This run uses the IHP SG13G2 PDK with a modified .lib file. The gates' delay, capacitance and power values were changed, so the results differ from those of the original IHP SG13G2. The other PDK files (.lef, .gds, wire RC) are unchanged.

## src/rtl/dc_bsp_pkg.sv

```systemverilog
// Board support constants shared by the ASP interrupt path: source bit positions,
// IRQ CSR word offsets and the responder identification value.
package dc_bsp_pkg;

  localparam int BSP_AVMM_NUM_IRQ_USED = 3;

  localparam int DMA_0_IRQ_BIT  = 0;
  localparam int KERNEL_IRQ_BIT = 1;
  localparam int DMA_1_IRQ_BIT  = 2;

  localparam logic [63:0] ASP_IRQ_CSR_ID = 64'h4153_505F_4952_5101;

  localparam int IRQ_CSR_ID      = 0;
  localparam int IRQ_CSR_PENDING = 1;
  localparam int IRQ_CSR_ENABLE  = 2;
  localparam int IRQ_CSR_RAW     = 3;
  localparam int IRQ_CSR_FORCE   = 4;
  localparam int IRQ_CSR_COUNT0  = 5;

  typedef logic [BSP_AVMM_NUM_IRQ_USED-1:0] irq_vec_t;

endpackage

```

## src/rtl/asp_irq_src_cell.sv

```systemverilog
// One interrupt source: input register, edge/level event detect, sticky pending bit
// and a saturating event counter.
module asp_irq_src_cell
  import dc_bsp_pkg::*;
#(
  parameter bit EDGE      = 1'b1,
  parameter int CNT_WIDTH = 32
) (
  input  logic                 clk,
  input  logic                 reset_n,
  input  logic                 src,
  input  logic                 w1c,
  input  logic                 force_set,
  input  logic                 cnt_clr,
  output logic                 pending,
  output logic [CNT_WIDTH-1:0] count
);

  localparam logic [CNT_WIDTH-1:0] CNT_MAX  = {CNT_WIDTH{1'b1}};
  localparam logic [CNT_WIDTH-1:0] CNT_ZERO = {CNT_WIDTH{1'b0}};
  localparam logic [CNT_WIDTH-1:0] CNT_ONE  = {{(CNT_WIDTH-1){1'b0}}, 1'b1};

  logic                 src_q_r;
  logic                 pending_r;
  logic [CNT_WIDTH-1:0] count_r;
  logic                 event_s;
  logic                 pending_next_s;
  logic [CNT_WIDTH-1:0] count_next_s;

  // Event detect: a new event sets pending even when software clears it in the same cycle.
  always_comb begin
    event_s = 1'b0;
    if (EDGE) begin
      event_s = src & ~src_q_r;
    end else begin
      event_s = src;
    end
    pending_next_s = event_s | force_set | (pending_r & ~w1c);
  end

  // Counter next state: clear has priority but an event in the clear cycle still counts.
  always_comb begin
    count_next_s = count_r;
    if (cnt_clr) begin
      if (event_s) begin
        count_next_s = CNT_ONE;
      end else begin
        count_next_s = CNT_ZERO;
      end
    end else if (event_s && (count_r != CNT_MAX)) begin
      count_next_s = count_r + CNT_ONE;
    end else begin
      count_next_s = count_r;
    end
  end

  // State registers.
  always_ff @(posedge clk or negedge reset_n) begin
    if (!reset_n) begin
      src_q_r   <= 1'b0;
      pending_r <= 1'b0;
      count_r   <= CNT_ZERO;
    end else begin
      src_q_r   <= src;
      pending_r <= pending_next_s;
      count_r   <= count_next_s;
    end
  end

  assign pending = pending_r;
  assign count   = count_r;

endmodule

```

## src/rtl/asp_irq_csr_responder.sv

```systemverilog
// ASP interrupt consumer: per-source pending/counter cells, enable mask, 64-bit AVMM
// CSR responder with fixed one-cycle read latency and a registered host interrupt.
module asp_irq_csr_responder
  import dc_bsp_pkg::*;
#(
  parameter int                 NUM_IRQ        = BSP_AVMM_NUM_IRQ_USED,
  parameter logic [NUM_IRQ-1:0] EDGE_MODE      = 3'b101,
  parameter int                 CSR_ADDR_WIDTH = 4,
  parameter int                 CNT_WIDTH      = 32
) (
  input  logic                      clk,
  input  logic                      reset_n,
  input  logic [NUM_IRQ-1:0]        irq_src,
  input  logic [CSR_ADDR_WIDTH-1:0] avmm_address,
  input  logic                      avmm_read,
  input  logic                      avmm_write,
  input  logic [63:0]               avmm_writedata,
  input  logic [7:0]                avmm_byteenable,
  output logic [63:0]               avmm_readdata,
  output logic                      avmm_readdatavalid,
  output logic                      avmm_waitrequest,
  output logic                      irq_out
);

  localparam logic [CSR_ADDR_WIDTH-1:0] A_ID    = CSR_ADDR_WIDTH'(IRQ_CSR_ID);
  localparam logic [CSR_ADDR_WIDTH-1:0] A_PEND  = CSR_ADDR_WIDTH'(IRQ_CSR_PENDING);
  localparam logic [CSR_ADDR_WIDTH-1:0] A_EN    = CSR_ADDR_WIDTH'(IRQ_CSR_ENABLE);
  localparam logic [CSR_ADDR_WIDTH-1:0] A_RAW   = CSR_ADDR_WIDTH'(IRQ_CSR_RAW);
  localparam logic [CSR_ADDR_WIDTH-1:0] A_FORCE = CSR_ADDR_WIDTH'(IRQ_CSR_FORCE);

  logic [NUM_IRQ-1:0]   pending_s;
  logic [CNT_WIDTH-1:0] count_s [NUM_IRQ];
  logic [NUM_IRQ-1:0]   enable_r;
  logic [NUM_IRQ-1:0]   w1c_s;
  logic [NUM_IRQ-1:0]   force_s;
  logic [NUM_IRQ-1:0]   cnt_clr_s;
  logic                 wr_en_s;
  logic [63:0]          rdata_s;
  logic [63:0]          readdata_r;
  logic                 readdatavalid_r;
  logic                 irq_out_r;

  // Write decode; only byte lane 0 carries the mask registers, counter clear ignores lanes.
  always_comb begin
    w1c_s     = {NUM_IRQ{1'b0}};
    force_s   = {NUM_IRQ{1'b0}};
    cnt_clr_s = {NUM_IRQ{1'b0}};
    wr_en_s   = 1'b0;
    if (avmm_write) begin
      if (avmm_byteenable[0]) begin
        case (avmm_address)
          A_PEND:  w1c_s   = avmm_writedata[NUM_IRQ-1:0];
          A_EN:    wr_en_s = 1'b1;
          A_FORCE: force_s = avmm_writedata[NUM_IRQ-1:0];
          default: wr_en_s = 1'b0;
        endcase
      end else begin
        wr_en_s = 1'b0;
      end
      for (int i = 0; i < NUM_IRQ; i++) begin
        if (avmm_address == CSR_ADDR_WIDTH'(IRQ_CSR_COUNT0 + i)) begin
          cnt_clr_s[i] = 1'b1;
        end else begin
          cnt_clr_s[i] = 1'b0;
        end
      end
    end else begin
      wr_en_s = 1'b0;
    end
  end

  genvar g;
  generate
    for (g = 0; g < NUM_IRQ; g++) begin : g_src
      asp_irq_src_cell #(
        .EDGE      (EDGE_MODE[g]),
        .CNT_WIDTH (CNT_WIDTH)
      ) u_cell (
        .clk       (clk),
        .reset_n   (reset_n),
        .src       (irq_src[g]),
        .w1c       (w1c_s[g]),
        .force_set (force_s[g]),
        .cnt_clr   (cnt_clr_s[g]),
        .pending   (pending_s[g]),
        .count     (count_s[g])
      );
    end
  endgenerate

  // Read mux over current register state, so a same-cycle write is not yet visible.
  always_comb begin
    rdata_s = 64'd0;
    case (avmm_address)
      A_ID:    rdata_s = ASP_IRQ_CSR_ID;
      A_PEND:  rdata_s = 64'(pending_s);
      A_EN:    rdata_s = 64'(enable_r);
      A_RAW:   rdata_s = 64'(irq_src);
      A_FORCE: rdata_s = 64'd0;
      default: begin
        for (int i = 0; i < NUM_IRQ; i++) begin
          if (avmm_address == CSR_ADDR_WIDTH'(IRQ_CSR_COUNT0 + i)) begin
            rdata_s = 64'(count_s[i]);
          end else begin
            rdata_s = rdata_s;
          end
        end
      end
    endcase
  end

  // Enable mask register.
  always_ff @(posedge clk or negedge reset_n) begin
    if (!reset_n) begin
      enable_r <= {NUM_IRQ{1'b0}};
    end else if (wr_en_s) begin
      enable_r <= avmm_writedata[NUM_IRQ-1:0];
    end else begin
      enable_r <= enable_r;
    end
  end

  // Read response pipeline; readdata holds between responses.
  always_ff @(posedge clk or negedge reset_n) begin
    if (!reset_n) begin
      readdata_r      <= 64'd0;
      readdatavalid_r <= 1'b0;
    end else begin
      readdatavalid_r <= avmm_read;
      if (avmm_read) begin
        readdata_r <= rdata_s;
      end else begin
        readdata_r <= readdata_r;
      end
    end
  end

  // Host interrupt.
  always_ff @(posedge clk or negedge reset_n) begin
    if (!reset_n) begin
      irq_out_r <= 1'b0;
    end else begin
      irq_out_r <= |(pending_s & enable_r);
    end
  end

  assign avmm_readdata      = readdata_r;
  assign avmm_readdatavalid = readdatavalid_r;
  assign avmm_waitrequest   = 1'b0;
  assign irq_out            = irq_out_r;

endmodule

```

## config.mk

```make
export PLATFORM = ihp-sg13g2
export DESIGN_NAME = asp_irq_csr_responder
export DESIGN_NICKNAME = d
export VERILOG_FILES = /design/src/rtl/dc_bsp_pkg.sv /design/src/rtl/asp_irq_src_cell.sv /design/src/rtl/asp_irq_csr_responder.sv
export SDC_FILE = /design/constraint.sdc
export NUM_CORES = 1
export LEC_CHECK = 0
export BUFFER_PORTS_ARGS = -buffer_cell sg13g2_buf_2
export CAP_MARGIN = 20
export CORE_ASPECT_RATIO = 1.75
export CORE_MARGIN = 20
export CORE_UTILIZATION = 45
export CTS_CLUSTER_SIZE = 5
export DETAILED_ROUTE_END_ITERATION = 10
export GPL_ROUTABILITY_DRIVEN = 0
export GPL_TIMING_DRIVEN = 1
export LIB_FILES = /design/modified/sg13g2_stdcell_typ_1p20V_25C.lib
export PLACE_DENSITY_LB_ADDON = 0.25
export SLEW_MARGIN = 20
export SYNTH_ARGS = -nofsm -noshare
export SYNTH_HDL_FRONTEND = slang
export SYNTH_SLANG_ARGS = --single-unit
```

## constraint.sdc

```tcl
create_clock -name clk -period 5.55 [get_ports clk]
set_input_delay 1.665 -clock clk [delete_from_list [all_inputs] [get_ports clk]]
set_output_delay 1.665 -clock clk [all_outputs]
set_load 0.1 [all_outputs]
```

## ihp-sg13g2_excerpts/config.mk

```make
# Excerpt of ihp-sg13g2/config.mk
# A value set with ?= is a default, which the design's own settings replace.
export DONT_USE_CELLS += \
sg13g2_lgcp_1 \
sg13g2_sighold \
sg13g2_slgcp_1 \
sg13g2_dfrbp_2
export IO_PLACER_V ?= Metal2
export IO_PLACER_H ?= Metal3
export MIN_ROUTING_LAYER    ?= Metal2
export MAX_ROUTING_LAYER    ?= Metal5
```

## ihp-sg13g2_excerpts/tech.lef

```lef
# Excerpt of ihp-sg13g2/lef/sg13g2_tech.lef
LAYER Metal2
  TYPE ROUTING ;
  DIRECTION VERTICAL ;
  PITCH 0.48 ;
  WIDTH 0.20 ;
END Metal2
LAYER Metal3
  TYPE ROUTING ;
  DIRECTION HORIZONTAL ;
  PITCH 0.42 ;
  WIDTH 0.20 ;
END Metal3
LAYER Metal4
  TYPE ROUTING ;
  DIRECTION VERTICAL ;
  PITCH 0.48 ;
  WIDTH 0.20 ;
END Metal4
LAYER Metal5
  TYPE ROUTING ;
  DIRECTION HORIZONTAL ;
  PITCH 0.42 ;
  WIDTH 0.20 ;
END Metal5
# Excerpt of ihp-sg13g2/lef/sg13g2_stdcell.lef
SITE CoreSite
  CLASS CORE ;
  SIZE 0.48 BY 3.78 ;
END CoreSite
```

## ihp-sg13g2_excerpts/setRC.tcl

```tcl
# Excerpt of ihp-sg13g2/setRC.tcl
# kohm/um and pF/um, for estimates until the routed wires are extracted.
set_layer_rc -layer Metal2 -resistance 2.53519E-03 -capacitance 1.69121E-04
set_layer_rc -layer Metal3 -resistance 1.54329E-03 -capacitance 1.82832E-04
set_layer_rc -layer Metal4 -resistance 6.31424E-04 -capacitance 1.66454E-04
set_layer_rc -layer Metal5 -resistance 6.84051E-04 -capacitance 8.57431E-05
set_wire_rc -signal -resistance 2.07259E-03 -capacitance 1.73072E-04
set_wire_rc -clock -resistance 2.48603E-03 -capacitance 1.44812E-04
```

## ihp-sg13g2_excerpts/modified/cells.lib

```liberty
/* modified .lib: these are not the original PDK's values */
/* Excerpt of the modified library that the flow read. Cells: for some kinds of gate, the type with
   the most total area after synthesis of the first run. Some cells of the worst setup path after
   layout of the first run are included. Delay tables are given for some arcs of that path, cut to
   the rows and columns near its slews and loads. Of an arc's conditions, only those that set its
   delay on the path are kept. Further tables are examples, with their first few index points only.
   Other cells, attributes and tables are omitted. */
/* /design/modified/sg13g2_stdcell_typ_1p20V_25C.lib (modified) */
library (sg13g2_stdcell_typ_1p20V_25C) {
  delay_model : table_lookup;
  capacitive_load_unit (1,pf);
  leakage_power_unit : "1pW";
  time_unit : "1ns";
  voltage_unit : "1V";
  input_threshold_pct_fall : 50;
  input_threshold_pct_rise : 50;
  nom_voltage : 1.2;
  output_threshold_pct_fall : 50;
  output_threshold_pct_rise : 50;
  slew_lower_threshold_pct_fall : 20;
  slew_lower_threshold_pct_rise : 20;
  slew_upper_threshold_pct_fall : 80;
  slew_upper_threshold_pct_rise : 80;
  power_lut_template (POWER_7x7ds1) {
    variable_1 : input_transition_time;
    variable_2 : total_output_net_capacitance;
  }
  lu_table_template (TIMING_DELAY_7x7ds1) {
    variable_1 : input_net_transition;
    variable_2 : total_output_net_capacitance;
  }
  power_lut_template (passive_POWER_7x1ds1) {
    variable_1 : input_transition_time;
  }
  cell (sg13g2_a21oi_1) {
    area : 9.072;
    cell_leakage_power : 145.386;
    pin (Y) {
      direction : "output";
      function : "!((A1*A2)+B1)";
      timing () {
        related_pin : "A1";
        timing_sense : negative_unate;
        timing_type : combinational;
        cell_rise (TIMING_DELAY_7x7ds1) {
          index_1 ("0.0186, 0.0966, 0.174");
          index_2 ("0.001, 0.0234, 0.039");
          values ( \
            "0.050663, 0.192999, 0.290235", \
            "0.0784596, 0.228055, 0.325749", \
            "0.0936755, 0.257528, 0.356465" \
          );
        }
      }
      internal_power () {
        related_pin : "B1";
        rise_power (POWER_7x7ds1) {
          index_1 ("0.0186, 0.0966");
          index_2 ("0.001, 0.0234");
          values ( \
            "0.00235911, 0.00282981", \
            "0.00229658, 0.00256801" \
          );
        }
      }
    }
    pin (A1) {
      direction : "input";
      capacitance : 0.00352629;
    }
    pin (A2) {
      direction : "input";
      capacitance : 0.0035679;
    }
    pin (B1) {
      direction : "input";
      capacitance : 0.0033676;
    }
  }
  cell (sg13g2_and4_1) {
    area : 14.5152;
    cell_leakage_power : 136.718;
    pin (X) {
      direction : "output";
      function : "(A*B*C*D)";
      timing () {
        related_pin : "B";
        timing_sense : positive_unate;
        timing_type : combinational;
        cell_rise (TIMING_DELAY_7x7ds1) {
          index_1 ("0.3294, 0.6408, 1.263");
          index_2 ("0.001, 0.0234");
          values ( \
            "0.392927, 0.552046", \
            "0.490204, 0.660107", \
            "0.625578, 0.821103" \
          );
        }
      }
    }
    pin (A) {
      direction : "input";
      capacitance : 0.00215649;
    }
    pin (B) {
      direction : "input";
      capacitance : 0.00227117;
    }
    pin (C) {
      direction : "input";
      capacitance : 0.00226698;
    }
    pin (D) {
      direction : "input";
      capacitance : 0.00227423;
    }
  }
  cell (sg13g2_buf_1) {
    area : 7.2576;
    cell_leakage_power : 89.3568;
    pin (X) {
      direction : "output";
      function : "A";
      internal_power () {
        related_pin : "A";
        rise_power (POWER_7x7ds1) {
          index_1 ("0.0186, 0.0966, 0.174");
          index_2 ("0.001, 0.0234");
          values ( \
            "0.00651444, 0.00698184", \
            "0.00620508, 0.00658819", \
            "0.00624839, 0.00652943" \
          );
        }
      }
    }
    pin (A) {
      direction : "input";
      capacitance : 0.00201442;
    }
  }
  cell (sg13g2_buf_2) {
    area : 9.072;
    pin (X) {
      direction : "output";
      function : "A";
      timing () {
        related_pin : "A";
        timing_sense : positive_unate;
        timing_type : combinational;
        cell_rise (TIMING_DELAY_7x7ds1) {
          index_1 ("0.0186, 0.0966");
          index_2 ("0.001, 0.0468, 0.078");
          values ( \
            "0.0700854, 0.157753, 0.212459", \
            "0.116886, 0.205904, 0.26055" \
          );
        }
      }
    }
    pin (A) {
      direction : "input";
      capacitance : 0.00233114;
    }
  }
  cell (sg13g2_dfrbpq_1) {
    area : 48.9888;
    cell_leakage_power : 714.722;
    pin (Q) {
      direction : "output";
      function : "IQ";
      timing () {
        related_pin : "CLK";
        timing_sense : non_unate;
        timing_type : rising_edge;
        cell_rise (TIMING_DELAY_7x7ds1) {
          index_1 ("0.0186, 0.0966, 0.174");
          index_2 ("0.001, 0.0234");
          values ( \
            "0.223526, 0.316825", \
            "0.277253, 0.371374", \
            "0.313959, 0.407907" \
          );
        }
      }
    }
    pin (CLK) {
      direction : "input";
      capacitance : 0.00282507;
      internal_power () {
        rise_power (passive_POWER_7x1ds1) {
          index_1 ("0.0186, 0.0966, 0.174");
          values ( \
            "0.0122619, 0.0118332, 0.0118625" \
          );
        }
      }
    }
    pin (D) {
      direction : "input";
      capacitance : 0.00144801;
    }
    pin (RESET_B) {
      direction : "input";
      capacitance : 0.00518839;
    }
    ff (IQ,IQN) {
      clear : "RESET_B'";
      clocked_on : "CLK";
      next_state : "D";
    }
  }
  cell (sg13g2_inv_1) {
    area : 5.4432;
    cell_leakage_power : 59.853;
    pin (Y) {
      direction : "output";
      function : "!(A)";
      timing () {
        related_pin : "A";
        timing_sense : negative_unate;
        timing_type : combinational;
        cell_rise (TIMING_DELAY_7x7ds1) {
          index_1 ("0.0186, 0.0966");
          index_2 ("0.001, 0.0234, 0.039");
          values ( \
            "0.0306414, 0.126496, 0.190924", \
            "0.0593518, 0.189795, 0.25679" \
          );
        }
      }
    }
    pin (A) {
      direction : "input";
      capacitance : 0.00335492;
    }
  }
  cell (sg13g2_mux2_1) {
    area : 18.144;
    cell_leakage_power : 268.51;
    pin (X) {
      direction : "output";
      function : "(!S*A0)+(S*A1)";
      timing () {
        related_pin : "A0";
        timing_sense : positive_unate;
        timing_type : combinational;
        cell_rise (TIMING_DELAY_7x7ds1) {
          index_1 ("0.0186, 0.0966");
          index_2 ("0.001, 0.0234");
          values ( \
            "0.0839835, 0.159055", \
            "0.121735, 0.19716" \
          );
        }
      }
    }
    pin (A0) {
      direction : "input";
      capacitance : 0.00289177;
    }
    pin (A1) {
      direction : "input";
      capacitance : 0.00299999;
    }
    pin (S) {
      direction : "input";
      capacitance : 0.00525232;
    }
  }
  cell (sg13g2_nand3_1) {
    area : 9.072;
    cell_leakage_power : 91.544;
    pin (Y) {
      direction : "output";
      function : "!(A*B*C)";
    }
    pin (A) {
      direction : "input";
      capacitance : 0.00282217;
    }
    pin (B) {
      direction : "input";
      capacitance : 0.0029493;
    }
    pin (C) {
      direction : "input";
      capacitance : 0.00291959;
    }
  }
  cell (sg13g2_nand4_1) {
    area : 10.8864;
    pin (Y) {
      direction : "output";
      function : "!(A*B*C*D)";
      timing () {
        related_pin : "D";
        timing_sense : negative_unate;
        timing_type : combinational;
        cell_fall (TIMING_DELAY_7x7ds1) {
          index_1 ("0.0966, 0.174, 0.3294");
          index_2 ("0.001, 0.0234, 0.039");
          values ( \
            "0.166455, 0.443677, 0.631729", \
            "0.193545, 0.479557, 0.668433", \
            "0.23331, 0.541643, 0.735268" \
          );
        }
      }
    }
    pin (A) {
      direction : "input";
      capacitance : 0.00281361;
    }
    pin (B) {
      direction : "input";
      capacitance : 0.00295013;
    }
    pin (C) {
      direction : "input";
      capacitance : 0.00296849;
    }
    pin (D) {
      direction : "input";
      capacitance : 0.00293935;
    }
  }
  cell (sg13g2_nor2_1) {
    area : 7.2576;
    cell_leakage_power : 125.214;
    pin (Y) {
      direction : "output";
      function : "!(A+B)";
      timing () {
        related_pin : "B";
        timing_sense : negative_unate;
        timing_type : combinational;
        cell_rise (TIMING_DELAY_7x7ds1) {
          index_1 ("0.0186, 0.0966, 0.174, 0.3294");
          index_2 ("0.001, 0.0234, 0.039");
          values ( \
            "0.0676975, 0.320658, 0.492736", \
            "0.111388, 0.388089, 0.560358", \
            "0.134988, 0.451618, 0.626344", \
            "0.167195, 0.563194, 0.755986" \
          );
        }
      }
    }
    pin (A) {
      direction : "input";
      capacitance : 0.0035576;
    }
    pin (B) {
      direction : "input";
      capacitance : 0.0034153;
    }
  }
  cell (sg13g2_o21ai_1) {
    area : 9.072;
    cell_leakage_power : 146.902;
    pin (Y) {
      direction : "output";
      function : "!((A1+A2)*B1)";
      timing () {
        related_pin : "A1";
        timing_sense : negative_unate;
        timing_type : combinational;
        cell_rise (TIMING_DELAY_7x7ds1) {
          index_1 ("0.0186, 0.0966, 0.174");
          index_2 ("0.001, 0.0234");
          values ( \
            "0.0875624, 0.292951", \
            "0.124906, 0.335402", \
            "0.149188, 0.371732" \
          );
        }
      }
    }
    pin (A1) {
      direction : "input";
      capacitance : 0.00289953;
    }
    pin (A2) {
      direction : "input";
      capacitance : 0.00287292;
    }
    pin (B1) {
      direction : "input";
      capacitance : 0.00276028;
    }
  }
  cell (sg13g2_or3_1) {
    area : 12.7008;
    cell_leakage_power : 135.335;
    pin (X) {
      direction : "output";
      function : "(A+B+C)";
      timing () {
        related_pin : "A";
        timing_sense : positive_unate;
        timing_type : combinational;
        cell_rise (TIMING_DELAY_7x7ds1) {
          index_1 ("0.0186, 0.0966, 0.174");
          index_2 ("0.001, 0.0234, 0.039");
          values ( \
            "0.0968346, 0.198296, 0.26386", \
            "0.158163, 0.260215, 0.325721", \
            "0.199858, 0.303549, 0.368997" \
          );
        }
      }
    }
    pin (A) {
      direction : "input";
      capacitance : 0.0028796;
    }
    pin (B) {
      direction : "input";
      capacitance : 0.00280567;
    }
    pin (C) {
      direction : "input";
      capacitance : 0.00266742;
    }
  }
  cell (sg13g2_tielo) {
    area : 7.2576;
    cell_leakage_power : 78.6733;
    pin (L_LO) {
      direction : "output";
      function : "0";
    }
  }
  cell (sg13g2_xnor2_1) {
    area : 14.5152;
    cell_leakage_power : 210.348;
    pin (Y) {
      direction : "output";
      function : "!(A^B)";
      timing () {
        related_pin : "B";
        timing_sense : positive_unate;
        timing_type : combinational;
        when : "A";
        cell_fall (TIMING_DELAY_7x7ds1) {
          index_1 ("0.3294, 0.6408");
          index_2 ("0.001, 0.0234");
          values ( \
            "0.236469, 0.385581", \
            "0.298228, 0.453474" \
          );
        }
      }
    }
    pin (A) {
      direction : "input";
      capacitance : 0.00607153;
    }
    pin (B) {
      direction : "input";
      capacitance : 0.00549537;
    }
  }
}
```

(results with the modified .lib)
The excerpt's cells in the synthesized netlist of the first run
- instances and area (library cell ; number ; area (um^2)):
    dfrbpq_1 ; 139 ; 6809.4
    a21oi_1 ; 94 ; 852.8
    buf_1 ; 116 ; 841.9
    o21ai_1 ; 92 ; 834.6
    or3_1 ; 49 ; 622.3
    mux2_1 ; 30 ; 544.3
    nor2_1 ; 51 ; 370.1
    nand3_1 ; 39 ; 353.8
    nand4_1 ; 31 ; 337.5
    and4_1 ; 19 ; 275.8
    buf_2 ; 25 ; 226.8
    xnor2_1 ; 9 ; 130.6
    inv_1 ; 22 ; 119.8
    tielo ; 1 ; 7.3
    other types (22) ; 234 ; 2531.6
    all cells ; 951 ; 14858.7

Worst setup path after layout of the first run, arc by arc
Loads are pin plus wire capacitance. Wire resistance can move a delay away from a plain table lookup.
- path type: input port to flip-flop
- input arrival: 1.6650 ns
- arc by arc (library cell ; pins ; edges ; wire delay to the input (ns) ; input transition (ns) ; output load (pF) ; cell delay (ns)):
    buf_2 ; A -> X ; rise -> rise ; 0.0000 ; 0.0001 ; 0.0108 ; 0.0775
    nor2b_1 ; B_N -> Y ; rise -> rise ; 0.0002 ; 0.0400 ; 0.0268 ; 0.4433
    and4_1 ; B -> X ; rise -> rise ; 0.0008 ; 0.4437 ; 0.0200 ; 0.5664
    buf_1 ; A -> X ; rise -> rise ; 0.0005 ; 0.2007 ; 0.0386 ; 0.2732
    nand4_1 ; D -> Y ; rise -> fall ; 0.0004 ; 0.2039 ; 0.0292 ; 0.5620
    xnor2_1 ; B -> Y ; fall -> fall ; 0.0011 ; 0.5405 ; 0.0041 ; 0.2993
    nor2_1 ; B -> Y ; fall -> rise ; 0.0000 ; 0.1398 ; 0.0026 ; 0.1455
- arrival: 4.0352 ns
- required time: 5.7995 ns
- path slack: 1.7644 ns

(results with the modified .lib)
==> out/summary.txt, run 1 <==
Synth warn: 1
TritonCTS Sinks: 139
Gate power share: 7.8%
Share of cells above drive strength 1: 12.41%
Die height: 280.4 µm
Metal2 wire length: 16.76 mm
#FFs+latches synth: 139
Flop pwr share: 51.2%
H-tree depth: 5
R2r worst-path depth: 8
Avg Inst Size Synth: 15.63 µm²
Final Hold Fails: 0
Drt total wl: 29.72 mm
GRT overflow: 0
Full die area: 49730 µm²
Post-CTS Setup Inserts: 0
Synth top area cells: dfrbpq_1, a21oi_1, buf_1, o21ai_1, or3_1
Input/output buffers: 62
Max Slew Vio Count: 0
# diodes: 0
Max-cap violations: 0
Critical path type: in -> reg
Post-route DRC: 0
Relative slew slack: 64.19%
Dpl hpwl: 22.81 mm
Post-Syn Instances: 951
Fillcell total: 1832
Num tapcells: 0
Worst-path clk slew: 0.03 ns
Initial antenna violation count: 0
Clock latency on the worst-skew pair: 0.46 ns
Die W: 177.4 µm
Worst setup SP type: primary input
FP Rows: 62
Sw Share: 18.14%
Root buf cell: buf_8
Drt first pass iters: 4
Final antenna-violating net count: 0
Yosys top cell by area: dfrbpq_1
Post-synthesis sequential area ratio: 45.83%
Synth top area share: 45.83%
NetSw: 590.4 µW
Lkg Pwr: 1.409 µW
Post-layout min period: 3.786 ns
Reg-to-Reg Start: g_src[2].u_cell.count[27]
Outcome: finished with violations
Crit-path max FO: 8
Crit path DAT: 4.04 ns
Peak supply drop: 0.003627 V
Top-count cell post-synth: dfrbpq_1
Clk buf depth: 3
Layout Nets: 1089
Register area: 6809 µm²
Area growth syn-to-layout: 10.10%
Core area: 32060 µm²
Ys flop type: dfrbpq_1
Req. time, crit path: 5.80 ns
Pins over their fanout limit: 1
Worst reg2reg endpoint: g_src[2].u_cell.count[5]
Starting DRC count in detailed routing: 500
Routed WL per cell: 29.28 µm
RSZ-0062 raised after global routing: no
Hold Path Stages: 2
Hold Path End: avmm_readdata[29]
Number of hold buffers added after cts: 0
Pint: 2662 µW
Worst Skew: 0.01033 ns
Routed wl Metal3: 11.45 mm
Pwr per Cell Area: 198.9 nW/µm²
Synth Cell Area: 14860 µm²
Worst hold start: avmm_readdata[29]
Final period util: 68.21%
Synth cell count leaders: dfrbpq_1, buf_1, a21oi_1
Synth unique cells: 36
Crit. End Element: register
Clk pwr share: 41.0%
Reg-to-reg slack, setup: 2.32 ns
Finished Cell Area: 16360 µm²
Global Route Usage Sum: 8.135%
Largest net degree at the start of global routing: 17
Failing checks: fanout limit
Final setup violation count: 0
Initial core utilization: 46.35%
Num CTS Buffers: 49
Global-route wire length before repair: 46.17 mm
Placed cell area: 14800 µm²
Metal4 WL: 1.505 mm
Top Ports: 150
Vias in the first global route: 6733
Multi-input gate area: 6594 µm²
Slew @ Worst Pin: 0.8980 ns
Maximum clock rate: 264.2 MHz
CTS tree: built
Worst hold path type: reg -> reg
Total number of vias: 7049
Setup TNS Final: 0 ns
Post_cts resized: 0
Via density per instance: 6.945
-- worst max path at each step --
stage	startpoint	end
after detailed placement	irq_src[0]	g_src[0].u_cell.count[22]
after floorplan	irq_src[1]	g_src[1].u_cell.count[18]
after global routing	irq_src[0]	g_src[0].u_cell.count[30]
final	irq_src[0]	g_src[0].u_cell.count[22]
after CTS	irq_src[0]	g_src[0].u_cell.count[22]
after global placement	avmm_address[1]	g_src[1].u_cell.count[6]
-- state kept, by name (all words and copies together), names as in the netlist --
signal / count
avmm_readdata: 33
g_src.u_cell.count: 96
enable_r: 3
irq_out: 1
g_src.u_cell.pending: 3
g_src.u_cell.src_q_r: 2
avmm_readdatavalid: 1
-- layer usage --
metal	global-route usage (%)	up-vias	share of wire (%)
Metal3	10.61	233	39
Metal5	0	-	0
Metal4	0.3751	2	5.1
Metal2	23.09	3267	56
Metal1	-	3547	-
-- area by class of cell --
cell class / instances / area share, %
Sequential cell: 139 / 41.62
Multi-Input combinational cell: 635 / 40.30
Clock buffer: 49 / 9.194
Timing Repair Buffer: 140 / 6.942
Tie cell: 19 / 0.8429
Inverter: 22 / 0.7320
Clock inverter: 11 / 0.3660
-- power groups by stage --
stage          logic, µW  clock network [µW]  registers [µW]
2_1_floorplan        204                   0            1690
3_3_place_gp         252                   0            1680
3_5_place_dp         256                   0            1680
4_1_cts              256                1340            1670
5_1_grt              274                1390            1670
6_report             255                1330            1670
-- layout by cell type, fill, tap and decap left out, drive strengths merged --
| cell | n |
|---|---|
| inv | 33 |
| and4 | 19 |
| nand2 | 44 |
| or2 | 5 |
| nor3 | 27 |
| or4 | 3 |
| nand2b | 30 |
| dfrbpq | 139 |
| a22oi | 34 |
| mux2 | 30 |
| or3 | 50 |
| a221oi | 10 |
| buf | 189 |
| and2 | 19 |
| tielo | 19 |
| xor2 | 3 |
| xnor2 | 9 |
| o21ai | 92 |
| nor2b | 9 |
| nand3 | 39 |
| and3 | 8 |
| nand4 | 31 |
| a21o | 2 |
| a21oi | 94 |
| mux4 | 1 |
| nor2 | 53 |
| nand3b | 8 |
| nor4 | 15 |
-- logic make-up (layout without fill, tap and decap cells) --
logic type                count (synthesis)  after routing  share of synthesized area [%]
and+or+nand+nor                         360            360                          24.29
other                                     1             19                        0.04884
xor gates and xnor gates                 12             12                          1.172
muxes                                    31             31                          3.920
AOI/OAI and AO/OA                       232            232                          14.99
DFF                                     139            139                          45.83
buffers and inverters                   176            222                          9.757
-- critical path, cell delays in order --
cell	delay (ns)
buf_2	0.08
nor2b_1	0.44
and4_1	0.57
buf_1	0.27
nand4_1	0.56
xnor2_1	0.30
nor2_1	0.15
-- per-stage QoR --
| step | hold WS [ns] | cells | utilization (%) | setup WS (ns) | total power (µW) |
|---|---|---|---|---|---|
| 4_1_cts | 0.4290 | 1015 | 51.03 | 1.811 | 3263 |
| 5_1_grt | 0.4549 | 1015 | 51.03 | 1.573 | 3339 |
| 3_3_place_gp | 0.4102 | 955 | 46.15 | 1.350 | 1929 |
| 3_5_place_dp | 0.4162 | 955 | 46.15 | 1.326 | 1935 |
| 6_report | 0.4230 | 1015 | 51.03 | 1.764 | 3254 |
| 2_1_floorplan | 0.3953 | 969 | - | 2.183 | 1898 |
(Power assumes the default switching activity.)
==> run 2: changes to the inputs <==
==> constraint.sdc (replaced) <==
create_clock -name clk -period 3.25 [get_ports clk]
set_input_delay 0.975 -clock clk [delete_from_list [all_inputs] [get_ports clk]]
set_output_delay 0.975 -clock clk [all_outputs]
set_load 0.1 [all_outputs]
(results with the modified .lib)
==> run 2 against run 1 <==
Net effect: clock power rose by 71%; critical path type unchanged; die area is the same; critical endpoint is now g_src[1].u_cell.count[30]; cell area up 1.8%; setup slack worse by 1.4 ns; register-to-register slack got worse by 1.9 ns; clock skew shrank 0.0011 ns; routed wire length increased by 2.2%; non-clock buffer count rose by 41; the run still ends with fanout limit unresolved.
==> out/summary.txt, run 2 (same netlist as run 1, synthesis figures left out) <==
Core area: 32060 µm²
CTS tree: built
Setup TNS Final: 0 ns
Num tapcells: 0
Post-CTS Setup Inserts: 0
Max FFs per register: 96
Worst hold start: avmm_readdata[0]
Layout Nets: 1130
Drt total wl: 30.37 mm
Lkg Pwr: 1.381 µW
Worst hold path type: reg -> reg
Clock latency on the worst-skew pair: 0.46 ns
RSZ-0062 raised after global routing: no
Via density per instance: 6.701
Slew @ Worst Pin: 0.7487 ns
Peak supply drop: 0.003624 V
Reg-to-Reg Start: g_src[1].u_cell.count[0]
Largest net degree at the start of global routing: 17
Pwr per Cell Area: 333.7 nW/µm²
Global Route Usage Sum: 8.325%
Routed wl Metal3: 11.50 mm
H-tree depth: 5
Slowest stage cell on the critical path: nor2_1
Fillcell total: 1842
Pins over their fanout limit: 1
Post_cts resized: 0
# diodes: 0
Top Ports: 150
Area growth syn-to-layout: 12.09%
Input/output buffers: 62
Vias in the first global route: 6945
Starting DRC count in detailed routing: 414
Worst setup SP type: primary input
Gate power share: 7.9%
Register area: 6809 µm²
Die height: 280.4 µm
CP cell instances: buf_2 > nand4_1 > nor2_1 > and4_1 > and4_1 > nor3_1
Outcome: finished with violations
Critical path type: in -> reg
Global-route wire length before repair: 46.99 mm
Worst Skew: 0.009215 ns
Multi-input gate area: 6594 µm²
Max Slew Vio Count: 0
Metal2 wire length: 17.71 mm
Crit path max-delay family: simple AND/OR/NAND/NOR gates
Worst-path clk slew: 0.03 ns
Failing checks: fanout limit
Initial antenna violation count: 0
Most frequent cells in the layout: dfrbpq_1, buf_1, a21oi_1
Root buf cell: buf_8
Crit-path max FO: 5
Post-layout min period: 2.902 ns
Crit path DAT: 3.15 ns
Worst setup slack after layout: 0.3476 ns
Final period util: 89.30%
Relative slew slack: 70.14%
Share of cells above drive strength 1: 11.84%
Pint: 4549 µW
Commonest non-fill, non-tap cell in the layout: dfrbpq_1
Post-route DRC: 0
Metal4 WL: 1.162 mm
TritonCTS Sinks: 139
Req. time, crit path: 3.50 ns
Crit. End Element: register
Final antenna-violating net count: 0
Die W: 177.4 µm
Sw Share: 18.13%
Initial core utilization: 46.35%
NetSw: 1008 µW
Crit path largest cell delay: 0.61 ns
Flop pwr share: 51.1%
Placement Setup Slack: -0.1081 ns
Routed WL per cell: 28.76 µm
Clk buf depth: 3
Total number of vias: 7076
Top sig layer: Metal4
GRT overflow: 0
Maximum clock rate: 344.5 MHz
FP Rows: 62
Drt first pass iters: 5
CP most frequent cell: and4_1
Final Core Density: 51.95%
Clk pwr share: 40.9%
Num CTS Buffers: 49
CP Launch Point: irq_src[1]
Dpl hpwl: 23.39 mm
WP buf/inv: 1
Final setup violation count: 0
Number of hold buffers added after cts: 0
Max-cap violations: 0
Full die area: 49730 µm²
Final Hold Fails: 0
run 2: cell types whose count changed in the layout (fill, tap and decap cells not counted), sizes merged:
| cell | previous run | this run |
|---|---|---|
| buf | 189 | 230 |
run 2: worst register-to-register path, stage delays in order, from the launching register on:
cell	delay [ns]
dfrbpq_1	0.38
nand4_1	0.55
nor2_1	0.63
and4_1	0.60
and4_1	0.38
nor3_1	0.09
run 2: cell type report:
| class | count | area share [%] |
|---|---|---|
| timing repair buffer | 181 | 8.595 |
| tie | 19 | 0.8279 |
| clock inverter | 11 | 0.3595 |
| sequential | 139 | 40.88 |
| clock buffer | 49 | 9.031 |
| inverter | 22 | 0.7190 |
| multi-input combinational | 635 | 39.59 |
run 2: final timing paths:
check / to / slack [ns] / cells after the start
worst max-delay path: g_src[1].u_cell.count[30] / 0.35 / 6
worst min-delay path: avmm_readdata[0] / 0.42 / 1
worst max register to register: g_src[1].u_cell.count[30] / 0.41 / 5
worst min register to register: avmm_readdata[0] / 0.42 / 1
max in group asynchronous: g_src[0].u_cell.count[12] / 1.65 / 3
min in group asynchronous: g_src[2].u_cell.count[3] / 1.02 / 2
run 2: layer usage:
layer | track usage (%) | up-vias
Metal1 | - | 3628
Metal2 | 23.91 | 3272
Metal3 | 10.90 | 176
Metal4 | 0.04574 | 0
Metal5 | 0 | -
run 2: metrics by stage:
| stage | instance area (µm²) | total power [µW] | instances | hold WS, ns |
|---|---|---|---|---|
| finish | 16660 | 5559 | 1056 | 0.4225 |
| global route | 16660 | 5702 | 1056 | 0.4507 |
| CTS | 16660 | 5574 | 1056 | 0.4303 |
| detailed placement | 15090 | 3309 | 996 | 0.4139 |
| global placement | 15090 | 3300 | 996 | 0.4109 |
| floorplan | 14990 | 3242 | 969 | 0.3953 |
run 2: power groups by stage:
stage / Clock (µW) / Sequential, µW / Combinational, µW
after global routing: 2370 / 2860 / 474
after floorplan: 0 / 2890 / 348
final: 2270 / 2840 / 441
after detailed placement: 0 / 2870 / 441
after CTS: 2290 / 2840 / 443
after global placement: 0 / 2870 / 435
==> run 3: changes to the inputs <==
--- a/config.mk
+++ b/config.mk
@@ -5,7 +5,7 @@
 export SDC_FILE = /design/constraint.sdc
 export NUM_CORES = 1
 export LEC_CHECK = 0
-export BUFFER_PORTS_ARGS = -buffer_cell sg13g2_buf_2
+export BUFFER_PORTS_ARGS = -buffer_cell sg13g2_buf_4
 export CAP_MARGIN = 20
 export CORE_ASPECT_RATIO = 1.75
 export CORE_MARGIN = 20
(results with the modified .lib)
==> run 3 against run 2 <==
Net effect: the flow still finishes with violations (fanout limit); global-route usage about the same; worst hold slack better by 0.0051 ns; via count down 0.98%; combinational power up 5.9%; count of clock-buffer cells in the layout unchanged; maximum frequency up 4.7%; power up 0.61%; sequential cell count unchanged; first-iteration DRC count up 20%; sequential share of layout area down 0.79 points; critical path type is now reg -> reg; critical endpoint is now g_src[1].u_cell.count[3].
==> out/summary.txt, run 3 (same netlist as run 1, synthesis figures left out) <==
R2r worst-path depth: 6
Reg-to-Reg Start: g_src[1].u_cell.count[0]
Largest net degree at the start of global routing: 17
Starting DRC count in detailed routing: 497
Gate power share: 8.4%
Final antenna-violating net count: 0
Total number of vias: 7007
Metal4 WL: 1.209 mm
Relative slew slack: 74.10%
Sw Share: 18.21%
Crit path DAT: 3.04 ns
Hold Path Stages: 2
Clock latency on the worst-skew pair: 0.46 ns
Most frequent cells in the layout: dfrbpq_1, buf_1, a21oi_1
Pins over their fanout limit: 1
Post-route DRC: 0
Post-CTS Setup Inserts: 0
Post-layout min period: 2.772 ns
Routed wl Metal3: 11.33 mm
FP Rows: 62
Slew @ Worst Pin: 0.6494 ns
Drt total wl: 30.17 mm
Final setup violation count: 0
GRT overflow: 0
Max FFs per register: 96
Num CTS Buffers: 49
Clk pwr share: 40.8%
Drt first pass iters: 4
Placement Setup Slack: 0.1600 ns
Finished Cell Area: 16990 µm²
Top Ports: 150
Die W: 177.4 µm
Reg-to-reg slack, setup: 0.48 ns
Crit. End Element: register
Worst reg2reg endpoint: g_src[1].u_cell.count[3]
Pint: 4573 µW
Hold Path End: avmm_readdata[29]
Pwr per Cell Area: 329.2 nW/µm²
Worst hold start: avmm_readdata[29]
RSZ-0062 raised after global routing: no
Worst setup SP type: register
Worst Skew: 0.008328 ns
Routed WL per cell: 28.73 µm
Placed cell area: 15420 µm²
Worst setup slack after layout: 0.4777 ns
Final Hold Fails: 0
Worst-path clk slew: 0.03 ns
Initial antenna violation count: 0
Critical path type: reg -> reg
Metal2 wire length: 17.63 mm
Root buf cell: buf_8
Flop pwr share: 50.9%
Req. time, crit path: 3.52 ns
Setup TNS Final: 0 ns
Max-cap violations: 0
Dpl hpwl: 23.66 mm
Fillcell total: 1846
Vias in the first global route: 6787
NetSw: 1018 µW
Share of cells above drive strength 1: 12.29%
H-tree depth: 5
Number of hold buffers added after cts: 0
CTS tree: built
Lkg Pwr: 1.349 µW
Num tapcells: 0
# placed instances: 990
Global-route wire length before repair: 47.03 mm
Post_cts resized: 0
Commonest non-fill, non-tap cell in the layout: dfrbpq_1
Input/output buffers: 62
TritonCTS Sinks: 139
Via density per instance: 6.673
# diodes: 0
Full die area: 49730 µm²
Initial core utilization: 46.35%
Global Route Usage Sum: 8.335%
Die height: 280.4 µm
Outcome: finished with violations
Crit-path max FO: 8
Peak supply drop: 0.005543 V
Failing checks: fanout limit
Core area: 32060 µm²
Worst hold path type: reg -> reg
Total power: 5592 µW
Clk buf depth: 3
Non-Filler Instances: 1050
Max Slew Vio Count: 0
Layout Nets: 1124
Area growth syn-to-layout: 14.31%
Final period util: 85.30%
Maximum clock rate: 360.7 MHz
==> run 3: changes by cell type in the layout (fill, tap and decap cells not counted) <==
cell / delta
buf_8: +2
buf_2: -60
buf_4: +62
buf_1: -10
==> run 3: power by group through the flow <==
stage | Combinational, µW | Clock [µW] | Sequential [µW]
2_1_floorplan | 348 | 0 | 2890
3_3_place_gp | 461 | 0 | 2870
3_5_place_dp | 467 | 0 | 2870
4_1_cts | 469 | 2290 | 2840
5_1_grt | 500 | 2380 | 2860
6_report | 467 | 2280 | 2850
==> run 3: layer usage <==
layer	share of wire [%]	vias to the layer above	global-route usage, %
Metal5	0	-	0
Metal4	4.0	0	0.01830
Metal3	38	176	10.75
Metal2	58	3210	24.18
Metal1	-	3621	-
==> run 3: per-stage QoR <==
stage | util [%] | hold WS, ns
finish | 52.98 | 0.4276
global route | 52.98 | 0.4501
CTS | 52.98 | 0.4353
detailed placement | 48.10 | 0.4203
global placement | 48.10 | 0.4150
floorplan | - | 0.3953
==> run 3: cell type report <==
type	count	area (µm²)	area share [%]
multi-input combinational	635	6594	38.82
clock buffer	49	1504	8.855
timing repair buffer	175	1762	10.37
tie	19	137.9	0.8118
sequential	139	6809	40.09
clock inverter	11	59.88	0.3525
inverter	22	119.8	0.7050
==> run 3: worst max-delay path by stage <==
stage                                      endpoint  depth (start not counted)                      from
final                      g_src[1].u_cell.count[3]                          6  g_src[1].u_cell.count[0]
after global routing       g_src[2].u_cell.count[2]                          5  g_src[2].u_cell.count[1]
after CTS                  g_src[1].u_cell.count[3]                          6  g_src[1].u_cell.count[0]
after detailed placement  g_src[0].u_cell.count[29]                          7                irq_src[0]
after global placement    g_src[0].u_cell.count[29]                          7                irq_src[0]
after floorplan           g_src[1].u_cell.count[18]                          5                irq_src[1]
==> run 3: critical path, cell delays in order (launching register included) <==
cell and delay [ns]:
dfrbpq_1 0.39, and4_1 0.48, nand4_1 0.50, nor3_2 0.69, buf_1 0.28, or3_1 0.17, a21oi_1 0.07
